===== config.mk =====
export PLATFORM = ihp-sg13g2
export DESIGN_NAME = register_file
export DESIGN_NICKNAME = d
export VERILOG_FILES = /design/src/rtl/register_file.sv
export SDC_FILE = /design/constraint.sdc
export NUM_CORES = 2
export LEC_CHECK = 0
export BUFFER_PORTS_ARGS = -buffer_cell sg13g2_buf_4
export CAP_MARGIN = 20
export CORE_AREA = 20 20 577 580
export CTS_CLUSTER_DIAMETER = 80
export CTS_CLUSTER_SIZE = 5
export DETAILED_ROUTE_END_ITERATION = 10
export DIE_AREA = 0 0 597 600
export PLACE_DENSITY_LB_ADDON = 0.15
export SYNTH_ARGS = -nofsm -noshare
export SYNTH_HDL_FRONTEND = slang
export SYNTH_HIERARCHICAL = 1
export SYNTH_SLANG_ARGS = --single-unit

===== constraint.sdc =====
create_clock -name clk -period 0.9 [get_ports clk]
set_input_delay 0 -clock clk [delete_from_list [all_inputs] [get_ports clk]]
set_output_delay 0 -clock clk [all_outputs]
set_load 0.03 [all_outputs]

===== src/rtl/register_file.sv =====
// -----------------------------------------------------------------------------
// register_file
//   Architectural register file: DEPTH x DATA_WIDTH flops, two independent
//   combinational read ports and one write port that commits on the rising edge
//   of clk. It sits between operand fetch (reads) and writeback (write).
//
//   Ports
//     clk       system clock, all state updates on the rising edge
//     reset     synchronous active-high reset, clears every entry
//     read_en   per-port read enable (bit 0 = port 0, bit 1 = port 1)
//     write_en  write enable
//     raddr_0   read address, port 0
//     raddr_1   read address, port 1
//     waddr     write address
//     wdata     write data
//     rdata_0   read data, port 0 (0 when read_en[0] is low)
//     rdata_1   read data, port 1 (0 when read_en[1] is low)
//
//   Build option
//     REGFILE_WRITE_BYPASS_EN  when defined, a read that hits the address being
//                              written in the same cycle returns wdata instead
//                              of the pre-write contents. Default: undefined.
//
//   Entry 0 is an ordinary register, not hardwired to zero.
//   DEPTH must equal 2**ADDR_WIDTH, so every address is in range.
// -----------------------------------------------------------------------------

// One read port: a DEPTH:1 mux over the storage with an optional forwarding
// override. The output is forced to 0 when the port is disabled so downstream
// operand latches never see stale data.
module register_file_read_port #(
   parameter int DATA_WIDTH = 64,
   parameter int ADDR_WIDTH = 4,
   parameter int DEPTH      = 16
) (
   input  logic                             en,
   input  logic [ADDR_WIDTH-1:0]            addr,
   input  logic [DEPTH-1:0][DATA_WIDTH-1:0] entries,
   input  logic                             fwd,
   input  logic [DATA_WIDTH-1:0]            fwd_data,
   output logic [DATA_WIDTH-1:0]            rdata
);

   always_comb begin
      rdata = '0;
      if (en) begin
         if (fwd) rdata = fwd_data;
         else     rdata = entries[addr];
      end
   end

endmodule

module register_file #(
   parameter int DATA_WIDTH = 64,
   parameter int ADDR_WIDTH = 4,
   parameter int DEPTH      = 16
) (
   input  logic                  clk,
   input  logic                  reset,
   input  logic [1:0]            read_en,
   input  logic                  write_en,
   input  logic [ADDR_WIDTH-1:0] raddr_0,
   input  logic [ADDR_WIDTH-1:0] raddr_1,
   input  logic [ADDR_WIDTH-1:0] waddr,
   input  logic [DATA_WIDTH-1:0] wdata,
   output logic [DATA_WIDTH-1:0] rdata_0,
   output logic [DATA_WIDTH-1:0] rdata_1
);

   localparam int NUM_PORTS = 2;

   logic [DEPTH-1:0][DATA_WIDTH-1:0]      entries;
   logic [NUM_PORTS-1:0][ADDR_WIDTH-1:0]  raddr;
   logic [NUM_PORTS-1:0][DATA_WIDTH-1:0]  rdata;

   // Reset wins over a coincident write; that write is simply lost.
   always_ff @(posedge clk) begin
      if (reset)         entries        <= '0;
      else if (write_en) entries[waddr] <= wdata;
   end

   assign raddr   = {raddr_1, raddr_0};
   assign rdata_0 = rdata[0];
   assign rdata_1 = rdata[1];

   for (genvar p = 0; p < NUM_PORTS; p++) begin : g_rd
      logic fwd;
`ifdef REGFILE_WRITE_BYPASS_EN
      // Forward only a write that will actually commit at the next edge.
      assign fwd = write_en & ~reset & (raddr[p] == waddr);
`else
      // Same-cycle reads see the pre-write contents.
      assign fwd = 1'b0;
`endif
      register_file_read_port #(
         .DATA_WIDTH (DATA_WIDTH),
         .ADDR_WIDTH (ADDR_WIDTH),
         .DEPTH      (DEPTH)
      ) u_port (
         .en       (read_en[p]),
         .addr     (raddr[p]),
         .entries  (entries),
         .fwd      (fwd),
         .fwd_data (wdata),
         .rdata    (rdata[p])
      );
   end

endmodule


===== ihp-sg13g2_excerpts/config.mk =====
# From ihp-sg13g2/config.mk (excerpt)
# The design's config.mk overrides what is set with ?=.
export DONT_USE_CELLS += \
sg13g2_lgcp_1 \
sg13g2_sighold \
sg13g2_slgcp_1 \
sg13g2_dfrbp_2
export MIN_ROUTING_LAYER    ?= Metal2
export MAX_ROUTING_LAYER    ?= Metal5

===== ihp-sg13g2_excerpts/tech.lef =====
# From ihp-sg13g2/lef/sg13g2_tech.lef (excerpt)
LAYER Metal2
  TYPE ROUTING ;
  DIRECTION VERTICAL ;
  PITCH 0.48 ;
  WIDTH 0.20 ;
END Metal2
LAYER Metal3
  TYPE ROUTING ;
  DIRECTION HORIZONTAL ;
  PITCH 0.42 ;
  WIDTH 0.20 ;
END Metal3
LAYER Metal4
  TYPE ROUTING ;
  DIRECTION VERTICAL ;
  PITCH 0.48 ;
  WIDTH 0.20 ;
END Metal4
LAYER Metal5
  TYPE ROUTING ;
  DIRECTION HORIZONTAL ;
  PITCH 0.42 ;
  WIDTH 0.20 ;
END Metal5
# From ihp-sg13g2/lef/sg13g2_stdcell.lef (excerpt)
SITE CoreSite
  CLASS CORE ;
  SIZE 0.48 BY 3.78 ;
END CoreSite

===== ihp-sg13g2_excerpts/setRC.tcl =====
# From ihp-sg13g2/setRC.tcl (excerpt)
# Resistance in kohm and capacitance in pF, per um of wire. Final timing uses extracted values instead.
set_layer_rc -layer Metal2 -resistance 2.53519E-03 -capacitance 1.69121E-04
set_layer_rc -layer Metal3 -resistance 1.54329E-03 -capacitance 1.82832E-04
set_layer_rc -layer Metal4 -resistance 6.31424E-04 -capacitance 1.66454E-04
set_layer_rc -layer Metal5 -resistance 6.84051E-04 -capacitance 8.57431E-05
set_wire_rc -signal -resistance 2.07259E-03 -capacitance 1.73072E-04
set_wire_rc -clock -resistance 2.48603E-03 -capacitance 1.44812E-04

===== ihp-sg13g2_excerpts/cells.lib =====
/* An excerpt, not the whole library; the values are those that the flow read. It holds, for a
   selection of cell families, the type with the most total area after synthesis. Some cells of the
   worst setup path after layout are included. Some of that path's arcs have their delay table, with
   only the index points near the path's slews and loads. Where several tables fit an arc's edges,
   the slowest sets its delay; tables that set no delay on this path are left out. Further tables
   are examples, with their first few index points only. Other cells, attributes and tables are
   omitted. */
/* ihp-sg13g2/lib/sg13g2_stdcell_typ_1p20V_25C.lib */
library (sg13g2_stdcell_typ_1p20V_25C) {
  delay_model : table_lookup;
  capacitive_load_unit (1,pf);
  leakage_power_unit : "1pW";
  time_unit : "1ns";
  voltage_unit : "1V";
  nom_temperature : 25;
  nom_voltage : 1.2;
  operating_conditions (sg13g2_stdcell_typ_1p20V_25C) {
    process : 1;
    temperature : 25;
    voltage : 1.2;
  }
  power_lut_template (POWER_7x7ds1) {
    variable_1 : input_transition_time;
    variable_2 : total_output_net_capacitance;
  }
  lu_table_template (TIMING_DELAY_7x7ds1) {
    variable_1 : input_net_transition;
    variable_2 : total_output_net_capacitance;
  }
  power_lut_template (passive_POWER_7x1ds1) {
    variable_1 : input_transition_time;
  }
  cell (sg13g2_a22oi_1) {
    area : 10.8486;
    pin (Y) {
      direction : "output";
      function : "!((A1*A2)+(B1*B2))";
      max_capacitance : 0.3;
      timing () {
        related_pin : "A2";
        timing_sense : negative_unate;
        timing_type : combinational;
        when : "(A1 * B1)";
        cell_fall (TIMING_DELAY_7x7ds1) {
          index_1 ("0.0966, 0.174");
          index_2 ("0.001, 0.0234");
          values ( \
            "0.0785711, 0.180684", \
            "0.0991092, 0.213344" \
          );
        }
      }
    }
    pin (A1) {
      direction : "input";
      capacitance : 0.00310361;
    }
    pin (A2) {
      direction : "input";
      capacitance : 0.00309569;
    }
    pin (B1) {
      direction : "input";
      capacitance : 0.00303787;
    }
    pin (B2) {
      direction : "input";
      capacitance : 0.00301539;
    }
  }
  cell (sg13g2_buf_4) {
    area : 14.5152;
    pin (X) {
      direction : "output";
      function : "A";
      max_capacitance : 1.2;
      timing () {
        related_pin : "A";
        timing_sense : positive_unate;
        timing_type : combinational;
        cell_fall (TIMING_DELAY_7x7ds1) {
          index_1 ("0.174, 0.3294");
          index_2 ("0.001, 0.0936, 0.156");
          values ( \
            "0.124525, 0.191821, 0.227359", \
            "0.159644, 0.231784, 0.267445" \
          );
        }
      }
    }
    pin (A) {
      direction : "input";
      capacitance : 0.00370215;
    }
  }
  cell (sg13g2_dfrbpq_1) {
    area : 48.9888;
    cell_leakage_power : 510.516;
    pin (Q) {
      direction : "output";
      function : "IQ";
      max_capacitance : 0.3;
    }
    pin (CLK) {
      direction : "input";
      capacitance : 0.00276968;
      internal_power () {
        rise_power (passive_POWER_7x1ds1) {
          index_1 ("0.0186, 0.0966, 0.174");
          values ( \
            "0.0110468, 0.0106605, 0.0106869" \
          );
        }
      }
    }
    pin (D) {
      direction : "input";
      capacitance : 0.00141962;
    }
    pin (RESET_B) {
      direction : "input";
      capacitance : 0.00508666;
    }
    ff (IQ,IQN) {
      clear : "RESET_B'";
      clocked_on : "CLK";
      next_state : "D";
    }
  }
  cell (sg13g2_dfrbpq_2) {
    area : 50.8032;
    pin (Q) {
      direction : "output";
      function : "IQ";
      max_capacitance : 0.6;
      timing () {
        related_pin : "CLK";
        timing_sense : non_unate;
        timing_type : rising_edge;
        cell_fall (TIMING_DELAY_7x7ds1) {
          index_1 ("0.0186, 0.0966");
          index_2 ("0.001, 0.0468");
          values ( \
            "0.166796, 0.229169", \
            "0.204373, 0.266674" \
          );
        }
      }
    }
    pin (CLK) {
      direction : "input";
      capacitance : 0.00277906;
    }
    pin (D) {
      direction : "input";
      capacitance : 0.00142328;
    }
    pin (RESET_B) {
      direction : "input";
      capacitance : 0.00513072;
    }
    ff (IQ,IQN) {
      clear : "RESET_B'";
      clocked_on : "CLK";
      next_state : "D";
    }
  }
  cell (sg13g2_mux2_1) {
    area : 18.144;
    cell_leakage_power : 246.339;
    pin (X) {
      direction : "output";
      function : "(!S*A0)+(S*A1)";
      max_capacitance : 0.3;
      internal_power () {
        related_pin : "S";
        rise_power (POWER_7x7ds1) {
          index_1 ("0.0186, 0.0966, 0.174");
          index_2 ("0.001, 0.0234");
          values ( \
            "0.00907677, 0.00945737", \
            "0.00898543, 0.00934673", \
            "0.00895423, 0.00924473" \
          );
        }
      }
    }
    pin (A0) {
      direction : "input";
      capacitance : 0.00278055;
    }
    pin (A1) {
      direction : "input";
      capacitance : 0.00288461;
    }
    pin (S) {
      direction : "input";
      capacitance : 0.00505031;
    }
  }
  cell (sg13g2_nand2b_1) {
    area : 9.072;
    pin (Y) {
      direction : "output";
      function : "!(!A_N*B)";
      max_capacitance : 0.3;
      timing () {
        related_pin : "A_N";
        timing_sense : positive_unate;
        timing_type : combinational;
        cell_fall (TIMING_DELAY_7x7ds1) {
          index_1 ("0.0186, 0.0966");
          index_2 ("0.001, 0.0234, 0.039");
          values ( \
            "0.0626503, 0.158686, 0.222765", \
            "0.0948581, 0.191487, 0.25572" \
          );
        }
      }
    }
    pin (A_N) {
      direction : "input";
      capacitance : 0.00224218;
    }
    pin (B) {
      direction : "input";
      capacitance : 0.00302537;
    }
  }
  cell (sg13g2_nand3_1) {
    area : 9.072;
    pin (Y) {
      direction : "output";
      function : "!(A*B*C)";
      max_capacitance : 0.3;
      timing () {
        related_pin : "A";
        timing_sense : negative_unate;
        timing_type : combinational;
        cell_rise (TIMING_DELAY_7x7ds1) {
          index_1 ("0.0186, 0.0966");
          index_2 ("0.001, 0.0234, 0.039");
          values ( \
            "0.0256186, 0.0893872, 0.132626", \
            "0.0492942, 0.132368, 0.176997" \
          );
        }
        cell_fall (TIMING_DELAY_7x7ds1) {
          index_1 ("0.0186, 0.0966");
          index_2 ("0.001, 0.0234, 0.039");
          values ( \
            "0.0439296, 0.180243, 0.273306", \
            "0.0694206, 0.217081, 0.310674" \
          );
        }
      }
    }
    pin (A) {
      direction : "input";
      capacitance : 0.00287977;
    }
    pin (B) {
      direction : "input";
      capacitance : 0.00300949;
    }
    pin (C) {
      direction : "input";
      capacitance : 0.00297917;
    }
  }
  cell (sg13g2_nor2b_1) {
    area : 9.072;
    cell_leakage_power : 130.258;
    pin (Y) {
      direction : "output";
      function : "!(A+!B_N)";
      max_capacitance : 0.3;
    }
    pin (A) {
      direction : "input";
      capacitance : 0.00292348;
    }
    pin (B_N) {
      direction : "input";
      capacitance : 0.00226593;
    }
  }
  cell (sg13g2_o21ai_1) {
    area : 9.072;
    pin (Y) {
      direction : "output";
      function : "!((A1+A2)*B1)";
      max_capacitance : 0.3;
      timing () {
        related_pin : "B1";
        timing_sense : negative_unate;
        timing_type : combinational;
        when : "(!A1 * A2)";
        cell_rise (TIMING_DELAY_7x7ds1) {
          index_1 ("0.0186, 0.0966, 0.174");
          index_2 ("0.001, 0.0234");
          values ( \
            "0.0262113, 0.103863", \
            "0.049992, 0.147256", \
            "0.0625123, 0.18345" \
          );
        }
      }
    }
    pin (A1) {
      direction : "input";
      capacitance : 0.00337155;
    }
    pin (A2) {
      direction : "input";
      capacitance : 0.0033406;
    }
    pin (B1) {
      direction : "input";
      capacitance : 0.00320963;
    }
  }
}

* Use of the excerpt's cells after synthesis
Instances and area:
- dfrbpq_1 | count 1024, total area 50164.5 µm²
- mux2_1 | count 1020, total area 18506.9 µm²
- nor2b_1 | count 1090, total area 9888.5 µm²
- nand2b_1 | count 1027, total area 9316.9 µm²
- o21ai_1 | count 768, total area 6967.3 µm²
- nand3_1 | count 516, total area 4681.2 µm²
- a22oi_1 | count 384, total area 4165.9 µm²
- buf_4 | count 220, total area 3193.3 µm²
- types not in the excerpt (21) | count 1102, total area 16587.2 µm²
- total | count 7151, total area 123471.7 µm²

* Worst setup path after layout, arc by arc
Extracted parasitics: loads include the wires, and delays are computed at the effective capacitance, not at the whole load.
Launch: path type reg2out, launch clock arrival 0.4493 ns
Arc by arc:
- dfrbpq_2 | arc CLK->Q, transitions rise->fall, input wire delay 0.0000 ns, input slew 0.0217 ns, fanout 3, output load 0.0152 pF, arc delay 0.1875 ns, output arrival 0.6368 ns
- nand2b_1 | arc A_N->Y, transitions fall->fall, input wire delay 0.0002 ns, input slew 0.0363 ns, fanout 1, output load 0.0038 pF, arc delay 0.0819 ns, output arrival 0.7190 ns
- o21ai_1 | arc B1->Y, transitions fall->rise, input wire delay 0.0000 ns, input slew 0.0492 ns, fanout 1, output load 0.0095 pF, arc delay 0.0677 ns, output arrival 0.7868 ns
- a22oi_1 | arc A2->Y, transitions rise->fall, input wire delay 0.0002 ns, input slew 0.1327 ns, fanout 1, output load 0.0103 pF, arc delay 0.1326 ns, output arrival 0.9197 ns
- nand3_1 | arc A->Y, transitions fall->rise, input wire delay 0.0002 ns, input slew 0.0916 ns, fanout 1, output load 0.0047 pF, arc delay 0.0614 ns, output arrival 0.9812 ns
- nand3_1 | arc A->Y, transitions rise->fall, input wire delay 0.0000 ns, input slew 0.0464 ns, fanout 1, output load 0.0322 pF, arc delay 0.2451 ns, output arrival 1.2264 ns
- buf_4 | arc A->X, transitions fall->fall, input wire delay 0.0017 ns, input slew 0.2795 ns, fanout 1, output load 0.0363 pF, arc delay 0.1748 ns, output arrival 1.4030 ns
At the end point: data arrival time 1.4039 ns, required time 0.9000 ns, setup slack -0.5039 ns

==> reports/results.ini <==
[cells_and_area]
nFillCells = 17400
nets = 9629
syn2layout_area_growth_pct = 26.9
final_common_cell = nor2b_1
finalNonFillerCells = 9570
largest_registers = entries x1024
largest_reg_flops = 1024
final_util = 0.507
drive_above_1_share = 0.179
fin_area_um2 = 157000
largest_register = entries
final_cell_mix = nor2b_1, nand2b_1, tiehi, mux2_1, dfrbpq_1
antenna_cells = 0

[global_routing]
grt.overflow.total = 0
antenna_found_initial = 1
grt_util_all_layers = 0.111
grt_pass1_vias = 57900
grt_first_pass_wirelength_um = 458000
grt_max_degree = 65

[yosys]
synth_compound_area_frac = 0.0902
ys_seq_area_frac = 0.406
synthMuxAreaShare = 0.151
yosysWarnings = 5
synthDistinctLibCells = 29
netlist_area_um2 = 123000
synth_xor_area_frac = 0
synth_comb_area_leader = simple AND/OR/NAND/NOR gates
synthCells = 7151
yosys.area_share.simple = 0.231
syn_avg_cell_area_um2 = 17.3
synth_seq_cells = 1024

[timing]
setup_violations = 509
period_minus_slack_ns = 1.40
fanout_violations = 1
fmax_ghz = 0.712
clock-skew-final_ns = 0
fin_crit_sh = 1.56
slew_viol_final = 130
maxSlewHeadroom = -0.128
worst_pin_slew_ns = 2.83
hold_viol = 0
rsz0062_at_grt = true
worst_slack_ns = -0.504

[drt]
ant_nets = 0
routedWlPerCell_um = 33.1
drt-total-wl_um = 316000
drt-pass1-iter-count = 5
drc = 0
wl_metal3_um = 144000
vias = 57500
metal2Wirelength_um = 161000
drtIter0Drc = 3427
vias_per_cell = 6.01
wl_metal4_um = 11500

[die]
core_area_um2 = 309000
std_cell_rows = 147
die_height_um = 600
tapCellCount = 0
die_w_um = 597
ios = 209
die_area_um2 = 358000
start_util = 0.399

[setup_path]
worstPathRequired_ns = 0.90
path_class = reg -> out
arrival_ns = 1.40
cp-start-kind = register
critPathCaptureType = output pin
rr_worst_depth = 7
path_max_fanout = 3

[run]
maxCapViolations = 0

[clock_network]
clk_path_buf_depth = 4
cts_root_buffer = buf_16
numCtsBuffers = 256
clk_latency_ns = 0.45
clk_pin_slew_ns = 0.02
htreeDepth = 5
cts.sinks = 1024
cts_tree = done

[place]
dpl_cell_area_um2 = 142000
dp_cells = 9141
place_hpwl_um = 236000
portBuffers = 208
gp_congestion = 0.481

[power]
leakage_nw = 10800
p_per_area_nw_per_um2 = 877
ir_worst_vdd_uv = 85200

[status]
violations = max-fanout violations, max-slew violations, negative setup slack
status = finished with violations

[hold_path]
holdPathStages = 5
hold_class = in -> reg

-- area by class of cell --
type                    count  area, um^2  area share
multi-input cells        5358       58200       0.371
inverters                   4        21.8    0.000139
tie cells                1030        7480      0.0477
repair buffers           1874       28100       0.179
flip-flops and latches   1024       50600       0.323
clock buffers             271       12300      0.0784
clock inverters             9        52.6    0.000336
-- final timing paths --
path	startpoint	endpoint	slack, ns
worst min-delay path	reset	entries[5]	0.10
worst max-delay path	entries[805]	rdata_1[37]	-0.50
worst min register to register	entries[597]	entries[597]	0.39
worst max register to register	entries[686]	entries[686]	0.08
-- through the flow --
step           worst slack (ns)  power, mW  setup TNS (ns)  hold slack, ns
3_3_place_gp             -0.332       75.0         -166.84           0.297
4_1_cts                  -0.686        137          -64.85         -0.0279
3_5_place_dp             -0.726       75.1         -169.17           0.302
2_1_floorplan            0.0593       70.7               0           0.277
6_report                 -0.504        137          -56.35           0.104
5_1_grt                  -0.714        141          -73.47         0.00710
-- cell families after synthesis --
kind of cell,after synthesis
buf+inv,767
compound gates,1152
other cells,2
flops,1024
mux,1024
simple gates,3182
-- critical path: stages (launching register included) --
cell and delay (ns):
dfrbpq_2 0.19, nand2b_1 0.08, o21ai_1 0.07, a22oi_1 0.13
nand3_1 0.06, nand3_1 0.25, buf_4 0.17
-- metal layers --
| layer | vias up | GRT usage | part of all wire |
|---|---|---|---|
| Metal4 | 10 | 0.00407 | 0.036 |
| Metal3 | 1550 | 0.187 | 0.46 |
| Metal1 | 29200 | - | - |
| Metal5 | - | 0 | 0.00038 |
| Metal2 | 26800 | 0.259 | 0.51 |
-- cells in the mapped netlist, drive strengths merged --
cell / n / area share
o21ai: 768 / 0.056
nand2b: 1027 / 0.075
or3: 2 / 0.00022
or2: 1 / 0.000073
nand3b: 3 / 0.00031
nand2: 388 / 0.023
and3: 1 / 0.00010
nand4: 129 / 0.011
nor2b: 1099 / 0.081
tielo: 1 / 0.000059
nor3: 4 / 0.00029
mux2: 1024 / 0.15
and2: 6 / 0.00044
nand3: 516 / 0.038
a22oi: 384 / 0.034
tiehi: 1 / 0.000059
nor4: 1 / 0.00018
buf: 763 / 0.12
nor2: 5 / 0.00035
dfrbpq: 1024 / 0.41
inv: 4 / 0.00018
-- timing repair --
action,in CTS,in global routing
setup endpoints to repair,128,543
pin swaps,483,186
hold buffers,70,4
gates resized for setup,206,96
hold endpoints to repair,1024,4
setup buffers,72,23
-- report_power, final --
| part | switching (mW) | total (mW) | internal, mW |
|---|---|---|---|
| clock | 18.5 | 62.2 | 43.7 |
| combinational | 6.56 | 12.5 | 5.90 |
| sequential | 0.273 | 62.8 | 62.5 |
| total | 25.4 | 137 | 112 |
Power figures use the tool's default switching activity.
